Note: the PDK is modified. The flow below ran on IHP SG13G2 with a modified .lib file, in which the cells' delays, pin capacitances and power were randomly rescaled. The results are therefore not those of the original IHP SG13G2. The other PDK files (.lef, .gds, wire RC) are unchanged.

File: src/rtl/spi_controller.sv
// Host-side SPI initiator: shifts an address byte then cmd_len data bytes on pico, optionally
// captures poci readback, and closes each frame with an IDLE_GAP-cycle sclk-low window.
// Optional readback path enabled by defining SPI_READBACK_EN.
module spi_controller #(
    parameter int CLK_DIV   = 4,
    parameter int IDLE_GAP  = 32,
    parameter bit LSB_FIRST = 1'b1
) (
    input  logic       iclk,
    input  logic       rstn,
    input  logic       cmd_valid,
    output logic       cmd_ready,
    input  logic [7:0] cmd_addr,
    input  logic [5:0] cmd_len,
    input  logic       tx_valid,
    output logic       tx_ready,
    input  logic [7:0] tx_data,
    output logic       rx_valid,
    output logic [7:0] rx_data,
    output logic       underrun,
    output logic       busy,
    output logic       sclk,
    output logic       pico,
    input  logic       poci
);

    localparam int DIV_W     = (CLK_DIV > 1) ? $clog2(CLK_DIV) : 1;
    localparam int GAP_W     = $clog2(IDLE_GAP + 1);
    localparam int STALL_LIM = (IDLE_GAP / 2 > 0) ? IDLE_GAP / 2 : 1;

    localparam logic [DIV_W-1:0] DIV_LAST   = DIV_W'(CLK_DIV - 1);
    localparam logic [GAP_W-1:0] GAP_LAST   = GAP_W'(IDLE_GAP - 1);
    localparam logic [GAP_W-1:0] STALL_LAST = GAP_W'(STALL_LIM - 1);

    typedef enum logic [2:0] {
        ST_IDLE,
        ST_SHIFT_ADDR,
        ST_LOAD,
        ST_SHIFT_DATA,
        ST_GAP
    } state_t;

    state_t           state_q, state_d;
    logic [DIV_W-1:0] div_cnt;
    logic [2:0]       bit_cnt;
    logic [5:0]       byte_cnt;
    logic [5:0]       len_q;
    logic [GAP_W-1:0] wait_cnt;
    logic [7:0]       tx_shreg;

    logic shifting;
    logic div_last;
    logic bit_done;
    logic byte_done;
    logic stall_expire;

    // Bit of a byte that goes out in position idx of the serial order.
    function automatic logic pick_bit(input logic [7:0] b, input logic [2:0] idx);
        return LSB_FIRST ? b[idx] : b[3'd7 - idx];
    endfunction

    // NOTE: every signal written here gets a default first so no latch is inferred.
    always_comb begin
        state_d      = state_q;
        cmd_ready    = 1'b0;
        tx_ready     = 1'b0;
        busy         = 1'b1;
        shifting     = (state_q == ST_SHIFT_ADDR) || (state_q == ST_SHIFT_DATA);
        div_last     = (div_cnt == DIV_LAST);
        bit_done     = shifting && sclk && div_last;
        byte_done    = bit_done && (bit_cnt == 3'd7);
        stall_expire = (state_q == ST_LOAD) && !tx_valid && (wait_cnt == STALL_LAST);

        case (state_q)
            ST_IDLE: begin
                cmd_ready = 1'b1;
                busy      = 1'b0;
                if (cmd_valid) state_d = ST_SHIFT_ADDR;
            end
            ST_SHIFT_ADDR: begin
                if (byte_done) state_d = (len_q == 6'd0) ? ST_GAP : ST_LOAD;
            end
            ST_LOAD: begin
                tx_ready = 1'b1;
                if (tx_valid)          state_d = ST_SHIFT_DATA;
                else if (stall_expire) state_d = ST_GAP;
            end
            ST_SHIFT_DATA: begin
                if (byte_done) state_d = (byte_cnt == len_q) ? ST_GAP : ST_LOAD;
            end
            ST_GAP: begin
                if (wait_cnt == GAP_LAST) state_d = ST_IDLE;
            end
            default: state_d = ST_IDLE;
        endcase
    end

    // NOTE: sequential state uses non-blocking assignments so all registers update together.
    always_ff @(posedge iclk or negedge rstn) begin
        if (!rstn) state_q <= ST_IDLE;
        else       state_q <= state_d;
    end

    always_ff @(posedge iclk or negedge rstn) begin
        if (!rstn) begin
            sclk     <= 1'b0;
            pico     <= 1'b0;
            underrun <= 1'b0;
            div_cnt  <= '0;
            bit_cnt  <= '0;
            byte_cnt <= '0;
            len_q    <= '0;
            wait_cnt <= '0;
            tx_shreg <= '0;
        end else begin
            underrun <= stall_expire;

            // wait_cnt times both the LOAD stall and the GAP window; it restarts on every state change.
            if (state_d != state_q)
                wait_cnt <= '0;
            else if ((state_q == ST_LOAD) || (state_q == ST_GAP))
                wait_cnt <= wait_cnt + GAP_W'(1);

            case (state_q)
                ST_IDLE: begin
                    sclk <= 1'b0;
                    if (cmd_valid) begin
                        len_q    <= cmd_len;
                        tx_shreg <= cmd_addr;
                        pico     <= pick_bit(cmd_addr, 3'd0);
                        div_cnt  <= '0;
                        bit_cnt  <= '0;
                        byte_cnt <= '0;
                    end
                end
                ST_SHIFT_ADDR, ST_SHIFT_DATA: begin
                    if (div_last) begin
                        div_cnt <= '0;
                        if (!sclk) begin
                            sclk <= 1'b1;
                        end else begin
                            sclk <= 1'b0;
                            if (bit_cnt == 3'd7) begin
                                bit_cnt <= '0;
                                if (state_d == ST_GAP) pico <= 1'b0;
                            end else begin
                                bit_cnt <= bit_cnt + 3'd1;
                                pico    <= pick_bit(tx_shreg, bit_cnt + 3'd1);
                            end
                        end
                    end else begin
                        div_cnt <= div_cnt + DIV_W'(1);
                    end
                end
                ST_LOAD: begin
                    sclk <= 1'b0;
                    if (tx_valid) begin
                        tx_shreg <= tx_data;
                        pico     <= pick_bit(tx_data, 3'd0);
                        byte_cnt <= byte_cnt + 6'd1;
                        div_cnt  <= '0;
                        bit_cnt  <= '0;
                    end else if (stall_expire) begin
                        pico <= 1'b0;
                    end
                end
                ST_GAP: begin
                    sclk <= 1'b0;
                    pico <= 1'b0;
                end
                default: begin
                    sclk <= 1'b0;
                    pico <= 1'b0;
                end
            endcase
        end
    end

`ifdef SPI_READBACK_EN
    logic [7:0] rx_shreg;
    logic [7:0] rx_next;

    // poci is sampled on the edge that ends the high phase, same edge that drops sclk.
    always_comb begin
        rx_next = LSB_FIRST ? {poci, rx_shreg[7:1]} : {rx_shreg[6:0], poci};
    end

    always_ff @(posedge iclk or negedge rstn) begin
        if (!rstn) begin
            rx_shreg <= '0;
            rx_valid <= 1'b0;
            rx_data  <= '0;
        end else begin
            rx_valid <= 1'b0;
            if (bit_done) rx_shreg <= rx_next;
            if (byte_done && (state_q == ST_SHIFT_DATA)) begin
                rx_valid <= 1'b1;
                rx_data  <= rx_next;
            end
        end
    end
`else
    logic unused_poci;

    assign unused_poci = poci;
    assign rx_valid    = 1'b0;
    assign rx_data     = 8'h00;
`endif

endmodule

File: config.mk
export PLATFORM = ihp-sg13g2
export DESIGN_NAME = spi_controller
export DESIGN_NICKNAME = d
export VERILOG_FILES = /design/src/rtl/spi_controller.sv
export SDC_FILE = /design/constraint.sdc
export NUM_CORES = 1
export LEC_CHECK = 0
export ABC_AREA = 1
export BUFFER_PORTS_ARGS = -buffer_cell sg13g2_buf_1
export CORE_UTILIZATION = 55
export CTS_CLUSTER_DIAMETER = 120
export DETAILED_ROUTE_END_ITERATION = 10
export LIB_FILES = /design/modified/sg13g2_stdcell_typ_1p20V_25C.lib
export PLACE_DENSITY = 0.81
export SYNTH_ARGS = -nofsm -noshare
export SYNTH_HDL_FRONTEND = slang
export SYNTH_SLANG_ARGS = --single-unit
File: constraint.sdc
create_clock -name iclk -period 2 [get_ports iclk]
set_clock_uncertainty 0.15 [all_clocks]
set_input_delay 0 -clock iclk [delete_from_list [all_inputs] [get_ports iclk]]
set_output_delay 0 -clock iclk [all_outputs]
set_load 0.02 [all_outputs]
File: ihp-sg13g2_excerpts/config.mk
# From ihp-sg13g2/config.mk (excerpt)
# The design's config.mk overrides what is set with ?=.
export DONT_USE_CELLS += \
sg13g2_lgcp_1 \
sg13g2_sighold \
sg13g2_slgcp_1 \
sg13g2_dfrbp_2
export CORE_MARGIN ?= 17.5
export PLACE_DENSITY ?= 0.65
export MIN_ROUTING_LAYER    ?= Metal2
export MAX_ROUTING_LAYER    ?= Metal5
File: ihp-sg13g2_excerpts/tech.lef
# From ihp-sg13g2/lef/sg13g2_tech.lef (excerpt)
LAYER Metal1
  TYPE ROUTING ;
  DIRECTION HORIZONTAL ;
  PITCH 0.42 ;
  WIDTH 0.16 ;
END Metal1
LAYER Metal2
  TYPE ROUTING ;
  DIRECTION VERTICAL ;
  PITCH 0.48 ;
  WIDTH 0.20 ;
END Metal2
LAYER Metal3
  TYPE ROUTING ;
  DIRECTION HORIZONTAL ;
  PITCH 0.42 ;
  WIDTH 0.20 ;
END Metal3
LAYER Metal4
  TYPE ROUTING ;
  DIRECTION VERTICAL ;
  PITCH 0.48 ;
  WIDTH 0.20 ;
END Metal4
LAYER Metal5
  TYPE ROUTING ;
  DIRECTION HORIZONTAL ;
  PITCH 0.42 ;
  WIDTH 0.20 ;
END Metal5
# From ihp-sg13g2/lef/sg13g2_stdcell.lef (excerpt)
SITE CoreSite
  CLASS CORE ;
  SIZE 0.48 BY 3.78 ;
END CoreSite
File: ihp-sg13g2_excerpts/setRC.tcl
# From ihp-sg13g2/setRC.tcl (excerpt)
# kohm/um and pF/um, for estimates until the routed wires are extracted.
set_layer_rc -layer Metal2 -resistance 2.53519E-03 -capacitance 1.69121E-04
set_layer_rc -layer Metal3 -resistance 1.54329E-03 -capacitance 1.82832E-04
set_layer_rc -layer Metal4 -resistance 6.31424E-04 -capacitance 1.66454E-04
set_layer_rc -layer Metal5 -resistance 6.84051E-04 -capacitance 8.57431E-05
set_wire_rc -signal -resistance 2.07259E-03 -capacitance 1.73072E-04
set_wire_rc -clock -resistance 2.48603E-03 -capacitance 1.44812E-04
File: ihp-sg13g2_excerpts/modified/cells.lib
/* modified .lib (not the original values) */
/* An excerpt, not the whole library; the values are the modified ones that the flow read. Cells:
   for some kinds of gate, the type with the most instances after synthesis of the first run. It
   also covers part of the worst setup path after layout of the first run. Delay tables are given
   for some arcs of that path, cut to the rows and columns near its slews and loads. Further tables
   are examples, with their first few index points only. Everything else is left out. */
/* /design/modified/sg13g2_stdcell_typ_1p20V_25C.lib (modified) */
library (sg13g2_stdcell_typ_1p20V_25C) {
  delay_model : table_lookup;
  capacitive_load_unit (1,pf);
  leakage_power_unit : "1pW";
  time_unit : "1ns";
  voltage_unit : "1V";
  nom_voltage : 1.2;
  power_lut_template (POWER_7x7ds1) {
    variable_1 : input_transition_time;
    variable_2 : total_output_net_capacitance;
  }
  lu_table_template (TIMING_DELAY_7x7ds1) {
    variable_1 : input_net_transition;
    variable_2 : total_output_net_capacitance;
  }
  power_lut_template (passive_POWER_7x1ds1) {
    variable_1 : input_transition_time;
  }
  cell (sg13g2_a21oi_1) {
    area : 9.072;
    cell_leakage_power : 76.6996;
    pin (Y) {
      direction : "output";
      function : "!((A1*A2)+B1)";
      max_capacitance : 0.3;
      timing () {
        related_pin : "A1";
        timing_sense : negative_unate;
        timing_type : combinational;
        cell_rise (TIMING_DELAY_7x7ds1) {
          index_1 ("0.0186, 0.0966, 0.174");
          index_2 ("0.001, 0.0234, 0.039");
          values ( \
            "0.0586378, 0.223379, 0.33592", \
            "0.0908097, 0.263952, 0.377024", \
            "0.108421, 0.298065, 0.412575" \
          );
        }
      }
    }
    pin (A1) {
      direction : "input";
      capacitance : 0.00220016;
    }
    pin (A2) {
      direction : "input";
      capacitance : 0.00222613;
    }
    pin (B1) {
      direction : "input";
      capacitance : 0.00210115;
    }
  }
  cell (sg13g2_buf_1) {
    area : 7.2576;
    cell_leakage_power : 73.9124;
    pin (X) {
      direction : "output";
      function : "A";
      max_capacitance : 0.3;
      timing () {
        related_pin : "A";
        timing_sense : positive_unate;
        timing_type : combinational;
        cell_fall (TIMING_DELAY_7x7ds1) {
          index_1 ("0.0186, 0.0966");
          index_2 ("0.0234, 0.039");
          values ( \
            "0.0971019, 0.128497", \
            "0.127922, 0.159377" \
          );
        }
      }
    }
    pin (A) {
      direction : "input";
      capacitance : 0.00242183;
    }
  }
  cell (sg13g2_dfrbpq_1) {
    area : 48.9888;
    cell_leakage_power : 454.359;
    pin (Q) {
      direction : "output";
      function : "IQ";
      max_capacitance : 0.3;
      timing () {
        related_pin : "CLK";
        timing_sense : non_unate;
        timing_type : rising_edge;
        cell_fall (TIMING_DELAY_7x7ds1) {
          index_1 ("0.0186, 0.0966");
          index_2 ("0.001, 0.0234");
          values ( \
            "0.208285, 0.282309", \
            "0.259057, 0.333252" \
          );
        }
      }
    }
    pin (CLK) {
      direction : "input";
      capacitance : 0.00254811;
      internal_power () {
        rise_power (passive_POWER_7x1ds1) {
          index_1 ("0.0186, 0.0966, 0.174");
          values ( \
            "0.0169016, 0.0163106, 0.016351" \
          );
        }
      }
    }
    pin (D) {
      direction : "input";
      capacitance : 0.00130605;
    }
    pin (RESET_B) {
      direction : "input";
      capacitance : 0.00467973;
    }
    ff (IQ,IQN) {
      clear : "RESET_B'";
      clocked_on : "CLK";
      next_state : "D";
    }
  }
  cell (sg13g2_dlygate4sd3_1) {
    area : 16.3296;
    pin (X) {
      direction : "output";
      function : "A";
      max_capacitance : 0.3;
      timing () {
        related_pin : "A";
        timing_sense : positive_unate;
        timing_type : combinational;
        cell_fall (TIMING_DELAY_7x7ds1) {
          index_1 ("0.0186, 0.0966");
          index_2 ("0.001, 0.0234, 0.039");
          values ( \
            "0.323037, 0.393347, 0.428873", \
            "0.361868, 0.432156, 0.467217" \
          );
        }
      }
    }
    pin (A) {
      direction : "input";
      capacitance : 0.00160687;
    }
  }
  cell (sg13g2_inv_1) {
    area : 5.4432;
    cell_leakage_power : 42.8422;
    pin (Y) {
      direction : "output";
      function : "!(A)";
      max_capacitance : 0.3;
      internal_power () {
        related_pin : "A";
        rise_power (POWER_7x7ds1) {
          index_1 ("0.0186, 0.0966");
          index_2 ("0.001, 0.0234, 0.039");
          values ( \
            "0.00267233, 0.00343645, 0.00342595", \
            "0.00267154, 0.0030111, 0.00314602" \
          );
        }
      }
    }
    pin (A) {
      direction : "input";
      capacitance : 0.00278143;
    }
  }
  cell (sg13g2_inv_2) {
    area : 7.2576;
    pin (Y) {
      direction : "output";
      function : "!(A)";
      max_capacitance : 0.6;
      timing () {
        related_pin : "A";
        timing_sense : negative_unate;
        timing_type : combinational;
        cell_fall (TIMING_DELAY_7x7ds1) {
          index_1 ("0.0186, 0.0966, 0.174");
          index_2 ("0.001, 0.0468");
          values ( \
            "0.0261272, 0.108217", \
            "0.0516693, 0.177046", \
            "0.0648729, 0.228297" \
          );
        }
      }
    }
    pin (A) {
      direction : "input";
      capacitance : 0.00550463;
    }
  }
  cell (sg13g2_mux2_1) {
    area : 18.144;
    cell_leakage_power : 197.071;
    pin (X) {
      direction : "output";
      function : "(!S*A0)+(S*A1)";
      max_capacitance : 0.3;
      timing () {
        related_pin : "A0";
        timing_sense : positive_unate;
        timing_type : combinational;
        cell_rise (TIMING_DELAY_7x7ds1) {
          index_1 ("0.0186, 0.0966");
          index_2 ("0.001, 0.0234");
          values ( \
            "0.120532, 0.228273", \
            "0.174713, 0.282962" \
          );
        }
      }
    }
    pin (A0) {
      direction : "input";
      capacitance : 0.00219663;
    }
    pin (A1) {
      direction : "input";
      capacitance : 0.00227884;
    }
    pin (S) {
      direction : "input";
      capacitance : 0.00398974;
    }
  }
  cell (sg13g2_nand2_1) {
    area : 7.2576;
    cell_leakage_power : 41.4353;
    pin (Y) {
      direction : "output";
      function : "!(A*B)";
      max_capacitance : 0.3;
      internal_power () {
        related_pin : "B";
        rise_power (POWER_7x7ds1) {
          index_1 ("0.0186, 0.0966");
          index_2 ("0.001, 0.0234");
          values ( \
            "0.00287722, 0.00309485", \
            "0.00265221, 0.00289405" \
          );
        }
      }
    }
    pin (A) {
      direction : "input";
      capacitance : 0.00277049;
    }
    pin (B) {
      direction : "input";
      capacitance : 0.002859;
    }
  }
  cell (sg13g2_nand2_2) {
    area : 10.8864;
    pin (Y) {
      direction : "output";
      function : "!(A*B)";
      max_capacitance : 0.6;
      timing () {
        related_pin : "A";
        timing_sense : negative_unate;
        timing_type : combinational;
        cell_fall (TIMING_DELAY_7x7ds1) {
          index_1 ("0.0966, 0.174, 0.3294");
          index_2 ("0.001, 0.0468");
          values ( \
            "0.0442844, 0.154595", \
            "0.0550181, 0.187317", \
            "0.0694653, 0.238799" \
          );
        }
      }
      timing () {
        related_pin : "B";
        timing_sense : negative_unate;
        timing_type : combinational;
        cell_rise (TIMING_DELAY_7x7ds1) {
          index_1 ("0.0966, 0.174");
          index_2 ("0.001, 0.0468");
          values ( \
            "0.0443832, 0.121489", \
            "0.0556915, 0.152922" \
          );
        }
      }
    }
    pin (A) {
      direction : "input";
      capacitance : 0.00536796;
    }
    pin (B) {
      direction : "input";
      capacitance : 0.0054846;
    }
  }
  cell (sg13g2_nor2_1) {
    area : 7.2576;
    cell_leakage_power : 73.8019;
    pin (Y) {
      direction : "output";
      function : "!(A+B)";
      max_capacitance : 0.3;
    }
    pin (A) {
      direction : "input";
      capacitance : 0.00234132;
    }
    pin (B) {
      direction : "input";
      capacitance : 0.00224768;
    }
  }
  cell (sg13g2_nor2_2) {
    area : 10.8864;
    pin (Y) {
      direction : "output";
      function : "!(A+B)";
      max_capacitance : 0.3;
      timing () {
        related_pin : "A";
        timing_sense : negative_unate;
        timing_type : combinational;
        cell_rise (TIMING_DELAY_7x7ds1) {
          index_1 ("0.0186, 0.0966");
          index_2 ("0.001, 0.0234");
          values ( \
            "0.0527888, 0.142312", \
            "0.0840557, 0.183443" \
          );
        }
      }
    }
    pin (A) {
      direction : "input";
      capacitance : 0.00446856;
    }
    pin (B) {
      direction : "input";
      capacitance : 0.00431533;
    }
  }
  cell (sg13g2_o21ai_1) {
    area : 9.072;
    cell_leakage_power : 89.9144;
    pin (Y) {
      direction : "output";
      function : "!((A1+A2)*B1)";
      max_capacitance : 0.3;
      timing () {
        related_pin : "A1";
        timing_sense : negative_unate;
        timing_type : combinational;
        cell_rise (TIMING_DELAY_7x7ds1) {
          index_1 ("0.0186, 0.0966");
          index_2 ("0.001, 0.0234");
          values ( \
            "0.0701836, 0.234808", \
            "0.100116, 0.268834" \
          );
        }
      }
    }
    pin (A1) {
      direction : "input";
      capacitance : 0.00364127;
    }
    pin (A2) {
      direction : "input";
      capacitance : 0.00360785;
    }
    pin (B1) {
      direction : "input";
      capacitance : 0.0034664;
    }
  }
  cell (sg13g2_tielo) {
    area : 7.2576;
    cell_leakage_power : 39.3366;
    pin (L_LO) {
      direction : "output";
      function : "0";
    }
  }
  cell (sg13g2_xnor2_1) {
    area : 14.5152;
    cell_leakage_power : 136.337;
    pin (Y) {
      direction : "output";
      function : "!(A^B)";
      max_capacitance : 0.3;
      timing () {
        related_pin : "A";
        timing_sense : non_unate;
        timing_type : combinational;
        cell_rise (TIMING_DELAY_7x7ds1) {
          index_1 ("0.0186, 0.0966");
          index_2 ("0.001, 0.0234, 0.039");
          values ( \
            "0.0500444, 0.171502, 0.254239", \
            "0.0753828, 0.201096, 0.284169" \
          );
        }
      }
    }
    pin (A) {
      direction : "input";
      capacitance : 0.00556557;
    }
    pin (B) {
      direction : "input";
      capacitance : 0.00503743;
    }
  }
}
(results with the modified .lib)
-- Use of the excerpt's cells after synthesis of the first run
- cells by type (cell ; number ; total area (um^2)):
    nand2_1 ; 68 ; 493.5
    dfrbpq_1 ; 36 ; 1763.6
    inv_1 ; 24 ; 130.6
    nor2_1 ; 17 ; 123.4
    o21ai_1 ; 12 ; 108.9
    buf_1 ; 10 ; 72.6
    xnor2_1 ; 8 ; 116.1
    nor2_2 ; 6 ; 65.3
    mux2_1 ; 5 ; 90.7
    nand2_2 ; 5 ; 54.4
    a21oi_1 ; 5 ; 45.4
    inv_2 ; 5 ; 36.3
    tielo ; 1 ; 7.3
    other types (11) ; 54 ; 526.1
    all cells ; 256 ; 3634.2

-- Slew, load and delay along the final worst setup path of the first run
Extracted parasitics: loads include the wires, and delays are computed at the effective capacitance, not at the whole load.
- kind: register -> register
- launch clock arrival: 0.2022 ns
- arc by arc (cell ; pins ; edge in and out ; input wire delay (ns) ; input transition (ns) ; fanout ; load capacitance (pF) ; cell delay (ns)):
    dfrbpq_1 ; CLK->Q ; rise->fall ; 0.0000 ; 0.0381 ; 4 ; 0.0181 ; 0.2776
    nor2_2 ; A->Y ; fall->rise ; 0.0001 ; 0.0856 ; 2 ; 0.0068 ; 0.1048
    nand2_1 ; A->Y ; rise->fall ; 0.0000 ; 0.0738 ; 3 ; 0.0135 ; 0.0964
    inv_1 ; A->Y ; fall->rise ; 0.0001 ; 0.0848 ; 3 ; 0.0192 ; 0.1584
    nand2_2 ; A->Y ; rise->fall ; 0.0004 ; 0.1441 ; 7 ; 0.0378 ; 0.1499
    nand2_2 ; B->Y ; fall->rise ; 0.0004 ; 0.1308 ; 4 ; 0.0223 ; 0.0894
    inv_2 ; A->Y ; rise->fall ; 0.0001 ; 0.0683 ; 3 ; 0.0122 ; 0.0692
    buf_1 ; A->X ; fall->fall ; 0.0000 ; 0.0486 ; 8 ; 0.0325 ; 0.1268
    nand2_1 ; A->Y ; fall->rise ; 0.0007 ; 0.0956 ; 1 ; 0.0075 ; 0.0621
    nand3_1 ; A->Y ; rise->fall ; 0.0001 ; 0.0482 ; 1 ; 0.0046 ; 0.0691
    dlygate4sd3_1 ; A->X ; fall->fall ; 0.0001 ; 0.0590 ; 1 ; 0.0027 ; 0.3484
- data arrival time: 1.7564 ns
- data required time: 1.8978 ns
- path slack: 0.1414 ns

(results with the modified .lib)
==> results.md, run 1 <==
- Share of layout cells above drive strength 1: 9.06%
- Die extent in y: 116 um
- Vias per cell: 5.31
- Crit Path Max Fanout: 8
- Setup TNS: 0 ns
- TAP cells: 0
- Worst-margin pin slew: 0.337 ns
- R2R cell count: 10
- Synthesis warning total: 1
- Num CTS Buffers: 9
- Cells along the critical path: nor2_2, nand2_1, inv_1, nand2_2, nand2_2, inv_2, buf_1, nand2_1, nand3_1, dlygate4sd3_1
- CP endpoint kind: register
- Worst r2r src: state_q[1]$_DFF_PN0_
- # H-tree levels: 3
- CTS clk-pin slew, worst paths: 0.04 ns
- Most frequent cell after synthesis: nand2_1
- Clk Latency, worst-skew pair: 0.20 ns
- Gp weighted congestion: 0.488
- Slowest stage delay, CP: 0.35 ns
- Final setup viols: 0
- Final hold violations: 0
- Slew headroom: 86.5%
- Core area: 6400 um2
- Max-fanout violation count: 0
- Clock Path Buffers: 2
- Slowest CP cell: dlygate4sd3_1
- VDD IR max: 8.97 mV
- Commonest cells post-synth: 68 x nand2_1, 36 x dfrbpq_1, 28 x nand3_1
- Design Power: 3.31 mW
- Ranking of synthesized cells by area: dfrbpq_1 49%, nand2_1 14%, nand3_1 7.0%
- Fmax achieved: 538 MHz
- Max Cap Viol: 0
- First-pass GRT wire length: 10.6 mm
- Initial Utilization: 56.8%
- Vias: 1756
- Post-Synthesis Cells: 256
- Drt pass-1 iters: 4
- Final slew viol count: 0
- Antenna violations before repair: 0
- Synth top area share: 48.5%
- Post-synth cell types: 24
- Final Cycle Share: 92.9%
- Setup crit start kind: register
- Gr ovfl total: 0
- DP HPWL: 4.73 mm
- CP required: 1.90 ns
- Initial DRC count: 63
- Synth Flop Type: dfrbpq_1
- HP Class: in2async
- DR DRC count: 0
- Routed WL: 6.35 mm
- Reg2reg end: tx_shreg[3]$_DFFE_PN0P_
- R2R setup slack: 0.14 ns
- CTS tree: built
- Status: completed
- Synth Cell Area: 3630 um2
- Pleak: 103 nW
- Chip width: 116 um
- Average size of a mapped cell: 14.2 um2
- Power Dens Cells: 743 nW/um2
- Sequential area share after synthesis: 48.5%
- RSZ-0062 raised after global routing: false
- Worst Path Arrival: 1.76 ns
- Fin nets: 356
- N_diodes: 0
- Row count: 21
- Aggregate global-route resource usage: 6.99%
- Yosys reg bits: 36
- Clock period minus worst slack: 1.86 ns
- Routed len/inst: 19.2 um
- Worst Setup Path Type: reg2reg
- Yosys top cell by area: dfrbpq_1
- Number of nets with antenna violations after routing: 0
- Root Buffer: buf_4
- Die area: 13500 um2
- Port Buf Inserts: 31
- Vias in the first global route: 1865
- CTS sink count: 36
- Top Ports: 42
- Largest net degree at the start of global routing: 9
- Area Overhead vs Synth: 22.7%
[layer usage]
| layer | part of all wire, % | up-vias | routed length [um] | global-route usage (%) |
|---|---|---|---|---|
| Metal2 | 53 | 744 | 3380 | 17.9 |
| Metal5 | 0 | - | 0 | 0 |
| Metal3 | 43 | 41 | 2720 | 11.0 |
| Metal4 | 3.9 | 0 | 246 | 0 |
| Metal1 | - | 971 | - | - |
[worst max-delay path by stage]
stage,startpoint,to,slack [ns]
2_1_floorplan,state_q[2]$_DFF_PN0_,wait_cnt[0]$_DFFE_PN0P_,0.40
3_3_place_gp,state_q[0]$_DFF_PN0_,wait_cnt[3]$_DFFE_PN0P_,0.33
3_5_place_dp,state_q[0]$_DFF_PN0_,wait_cnt[2]$_DFFE_PN0P_,0.24
4_1_cts,state_q[1]$_DFF_PN0_,tx_shreg[5]$_DFFE_PN0P_,0.11
5_1_grt,state_q[2]$_DFF_PN0_,tx_shreg[3]$_DFFE_PN0P_,0.02
6_report,state_q[1]$_DFF_PN0_,tx_shreg[3]$_DFFE_PN0P_,0.14
[per-stage QoR]
step | cells | hold WS (ns) | worst slack, ns | instance area [um2] | util [%]
2_1_floorplan | 264 | -0.0376 | 0.399 | 3690 | -
3_3_place_gp | 293 | 0.0179 | 0.327 | 3900 | 61.0
3_5_place_dp | 293 | 0.0180 | 0.241 | 3900 | 61.0
4_1_cts | 328 | 0.00326 | 0.113 | 4410 | 69.0
5_1_grt | 331 | 0.00593 | 0.0202 | 4460 | 69.6
6_report | 331 | 0.00667 | 0.141 | 4460 | 69.6
[cells by family after synthesis]
| kind of cell | count (synthesis) | share of synthesized area, % |
|---|---|---|
| flops | 36 | 48.5 |
| other cells | 1 | 0.200 |
| simple gates | 145 | 33.0 |
| compound gates | 19 | 4.94 |
| mux | 5 | 2.50 |
| xor+xnor | 10 | 3.99 |
| buf+inv | 40 | 6.89 |
[sequential cells by signal, summed over array words and instances, names as in the netlist]
signal    count
bit_cnt       3
len_q         6
tx_shreg      7
underrun      1
sclk          1
div_cnt       2
wait_cnt      6
pico          1
byte_cnt      6
state_q       3
[critical path, delay by kind of cell, from the launching register on]
kind / cells / cell delay [ns]
buffers and inverters: 4 / 0.71
and+or+nand+nor: 6 / 0.57
DFF: 1 / 0.28
[report_power, final]
| part | total, mW | internal, mW | switching [mW] |
|---|---|---|---|
| Combinational | 0.762 | 0.459 | 0.303 |
| Sequential | 2.16 | 2.04 | 0.120 |
| Clock | 0.392 | 0.226 | 0.166 |
[layout make-up]
cell class | count | area [um2]
tie | 9 | 65.3
timing repair buffer | 64 | 680
clock buffer | 9 | 131
inverter | 30 | 180
fill | 324 | 1940
sequential | 36 | 1760
multi-input combinational | 179 | 1620
clock inverter | 4 | 21.8
[cell usage in the layout, fill, tap and decap left out, drive strengths merged]
cell type	synthesis	routed
mux2	5	5
o21ai	12	12
nor2	23	23
nor2b	9	9
nor3	3	3
dfrbpq	36	36
nand4	3	3
nand3	28	28
nand2b	4	4
tielo	1	9
dlygate4sd3	0	23
a21oi	5	5
inv	30	34
nand3b	2	2
xnor2	8	8
nand2	73	73
a22oi	1	1
buf	10	50
xor2	2	2
a221oi	1	1
[repair_timing]
action | in CTS | in global routing
setup endpoints to repair | 0 | 8
setup buffers | 0 | 2
endpoints found under the hold margin | 18 | 3
resized for setup | 0 | 2
hold buffers | 22 | 1
Note: power is estimated with default switching activity, not from simulation.
==> inputs of run 2 (changes only) <==
Settings changed: CTS_BUF_LIST set to sg13g2_buf_16.
(results with the modified .lib)
==> results.md, run 2 (same netlist as run 1, synthesis figures left out) <==
- Largest net degree at the start of global routing: 9 (unchanged)
- Drt pass-1 iters: 4 (unchanged)
- Row count: 21 (unchanged)
- Aggregate global-route resource usage: 7.28% (was 6.99%)
- Clk Latency, worst-skew pair: 0.14 ns (was 0.20 ns)
- Vias: 1811 (was 1756)
- Clock Path Buffers: 2 (unchanged)
- Fill cells: 295 (was 324)
- Fmax achieved: 552 MHz (was 538 MHz)
- Area taken by multi-input logic gates: 1620 um2 (unchanged)
- CP endpoint kind: register (unchanged)
- # H-tree levels: 3 (unchanged)
- Worst-margin pin slew: 0.335 ns (was 0.337 ns)
- Routed len/inst: 19.9 um (was 19.2 um)
- Routed WL: 6.52 mm (was 6.35 mm)
- N_diodes: 0 (unchanged)
- Num CTS Buffers: 9 (unchanged)
- Worst Path Arrival: 1.60 ns (was 1.76 ns)
- Worst Setup Path Type: reg2reg (unchanged)
- Antenna violations before repair: 0 (unchanged)
- CP required: 1.79 ns (was 1.90 ns)
- CTS sink count: 36 (unchanged)
- Crit Path Max Fanout: 8 (unchanged)
- Vias in the first global route: 1883 (was 1865)
- Root Buffer: buf_16 (was buf_4)
- Initial DRC count: 91 (was 63)
- Initial Utilization: 56.8% (unchanged)
- Fin nets: 352 (was 356)
- Final hold violations: 0 (unchanged)
- Gr ovfl total: 0 (unchanged)
- Chip width: 116 um (unchanged)
- DR DRC count: 0 (unchanged)
- Share of layout cells above drive strength 1: 9.17% (was 9.06%)
- Final Cycle Share: 90.6% (was 92.9%)
- Slew headroom: 86.6% (was 86.5%)
- Leading cell type in the layout, fill and taps excluded: nand2_1 (unchanged)
- Clk network pwr share: 27.7% (was 11.8%)
- Status: completed (unchanged)
- Top Ports: 42 (unchanged)
- Vias per cell: 5.54 (was 5.31)
- Max-fanout violation count: 0 (unchanged)
- Placed inst area: 3900 um2 (unchanged)
- Post-layout instance area: 4680 um2 (was 4460 um2)
- Port Buf Inserts: 31 (unchanged)
- Number of nets with antenna violations after routing: 0 (unchanged)
- First-pass GRT wire length: 11.0 mm (was 10.6 mm)
- Core area: 6400 um2 (unchanged)
- DP HPWL: 4.73 mm (unchanged)
- Max Cap Viol: 0 (unchanged)
- CTS tree: built (unchanged)
- Area Overhead vs Synth: 28.9% (was 22.7%)
- VDD IR max: 8.45 mV (was 8.97 mV)
- HP Class: in2reg (was in2async)
- Gp weighted congestion: 0.488 (unchanged)
- Storage cell area: 1760 um2 (unchanged)
- Switch Pwr: 677 uW (was 589 uW)
- Power Dens Cells: 859 nW/um2 (was 743 nW/um2)
- CTS clk-pin slew, worst paths: 0.02 ns (was 0.04 ns)
- Number of flip-flops in the largest register: 7 (unchanged)
- Setup crit start kind: register (unchanged)
- Int Pwr: 3.35 mW (was 2.72 mW)
- Die area: 13500 um2 (unchanged)
- RSZ-0062 raised after global routing: false (unchanged)
- Final slew viol count: 0 (unchanged)
- Comb pwr share: 18.4% (was 23.0%)
- # Post-CTS Setup Buffers: 0 (unchanged)
- Clock period minus worst slack: 1.81 ns (was 1.86 ns)
- Pleak: 100 nW (was 103 nW)
- Most frequent cells in the layout: 67 x nand2_1, 39 x buf_1, 36 x dfrbpq_1 (was 67 x nand2_1, 40 x buf_1, 36 x dfrbpq_1)
- TAP cells: 0 (unchanged)
- Largest reg by FF count: tx_shreg (unchanged)
- Sw frac: 16.8% (was 17.8%)
- Setup TNS: 0 ns (unchanged)
- Final setup viols: 0 (unchanged)
- Die extent in y: 116 um (unchanged)
- Power share of the sequential group: 53.9% (was 65.2%)
==> run 2: timing repair <==
item                                    4_1_cts  5_1_grt
endpoints found under the hold margin        14        0
hold buffers                                 21        0
endpoints found under the setup margin        0        7
resized for setup                             0        3
==> run 2: critical path, cell delays in order (launching register included) <==
cell and delay (ns):
dfrbpq_1 0.28, inv_4 0.07, nor2_2 0.22, inv_2 0.14
nor2_2 0.11, nand4_1 0.20, nand4_1 0.07, nand3_1 0.20
nor2b_1 0.15
==> run 2: worst paths after layout <==
kind	start	end	slack [ns]	depth (start not counted)
min	cmd_valid	byte_cnt[4]$_DFFE_PN0P_	0.03	4
max	state_q[0]$_DFF_PN0_	wait_cnt[2]$_DFFE_PN0P_	0.19	8
max reg2reg	state_q[0]$_DFF_PN0_	wait_cnt[2]$_DFFE_PN0P_	0.19	8
max in group asynchronous	rstn	sclk$_DFFE_PN0P_	1.23	3
min in group asynchronous	rstn	state_q[0]$_DFF_PN0_	0.07	1
min reg2reg	pico$_DFFE_PN0P_	pico$_DFFE_PN0P_	0.20	2
==> run 2: cell type report <==
| type | instances | share of cell area (%) |
|---|---|---|
| sequential | 36 | 37.7 |
| clock buffer | 9 | 8.72 |
| tie | 9 | 1.39 |
| inverter | 30 | 3.87 |
| timing repair buffer | 60 | 13.4 |
| multi-input combinational | 179 | 34.5 |
| clock inverter | 4 | 0.465 |
==> run 2: power groups by stage <==
| stage | registers (mW) | logic (mW) | clock network [mW] |
|---|---|---|---|
| 2_1_floorplan | 2.15 | 0.500 | 0 |
| 3_3_place_gp | 2.17 | 0.613 | 0 |
| 3_5_place_dp | 2.17 | 0.622 | 0 |
| 4_1_cts | 2.17 | 0.733 | 1.12 |
| 5_1_grt | 2.19 | 0.821 | 1.15 |
| 6_report | 2.17 | 0.741 | 1.11 |
==> run 2: routing by layer <==
metal | global-route usage (%) | wire length (um)
Metal2 | 18.9 | 3530
Metal3 | 11.2 | 2750
Metal5 | 0 | 0
Metal4 | 0 | 234
==> run 2: per-stage QoR <==
step | utilization (%) | instances | worst slack [ns] | total power [mW] | hold WS (ns)
final | 73.2 | 327 | 0.188 | 4.02 | 0.0320
after global routing | 73.2 | 327 | 0.0127 | 4.16 | 0.0655
after CTS | 73.0 | 327 | 0.0943 | 4.02 | 0.0312
after detailed placement | 61.0 | 293 | 0.241 | 2.80 | 0.0180
after global placement | 61.0 | 293 | 0.327 | 2.78 | 0.0179
after floorplan | - | 264 | 0.399 | 2.65 | -0.0376
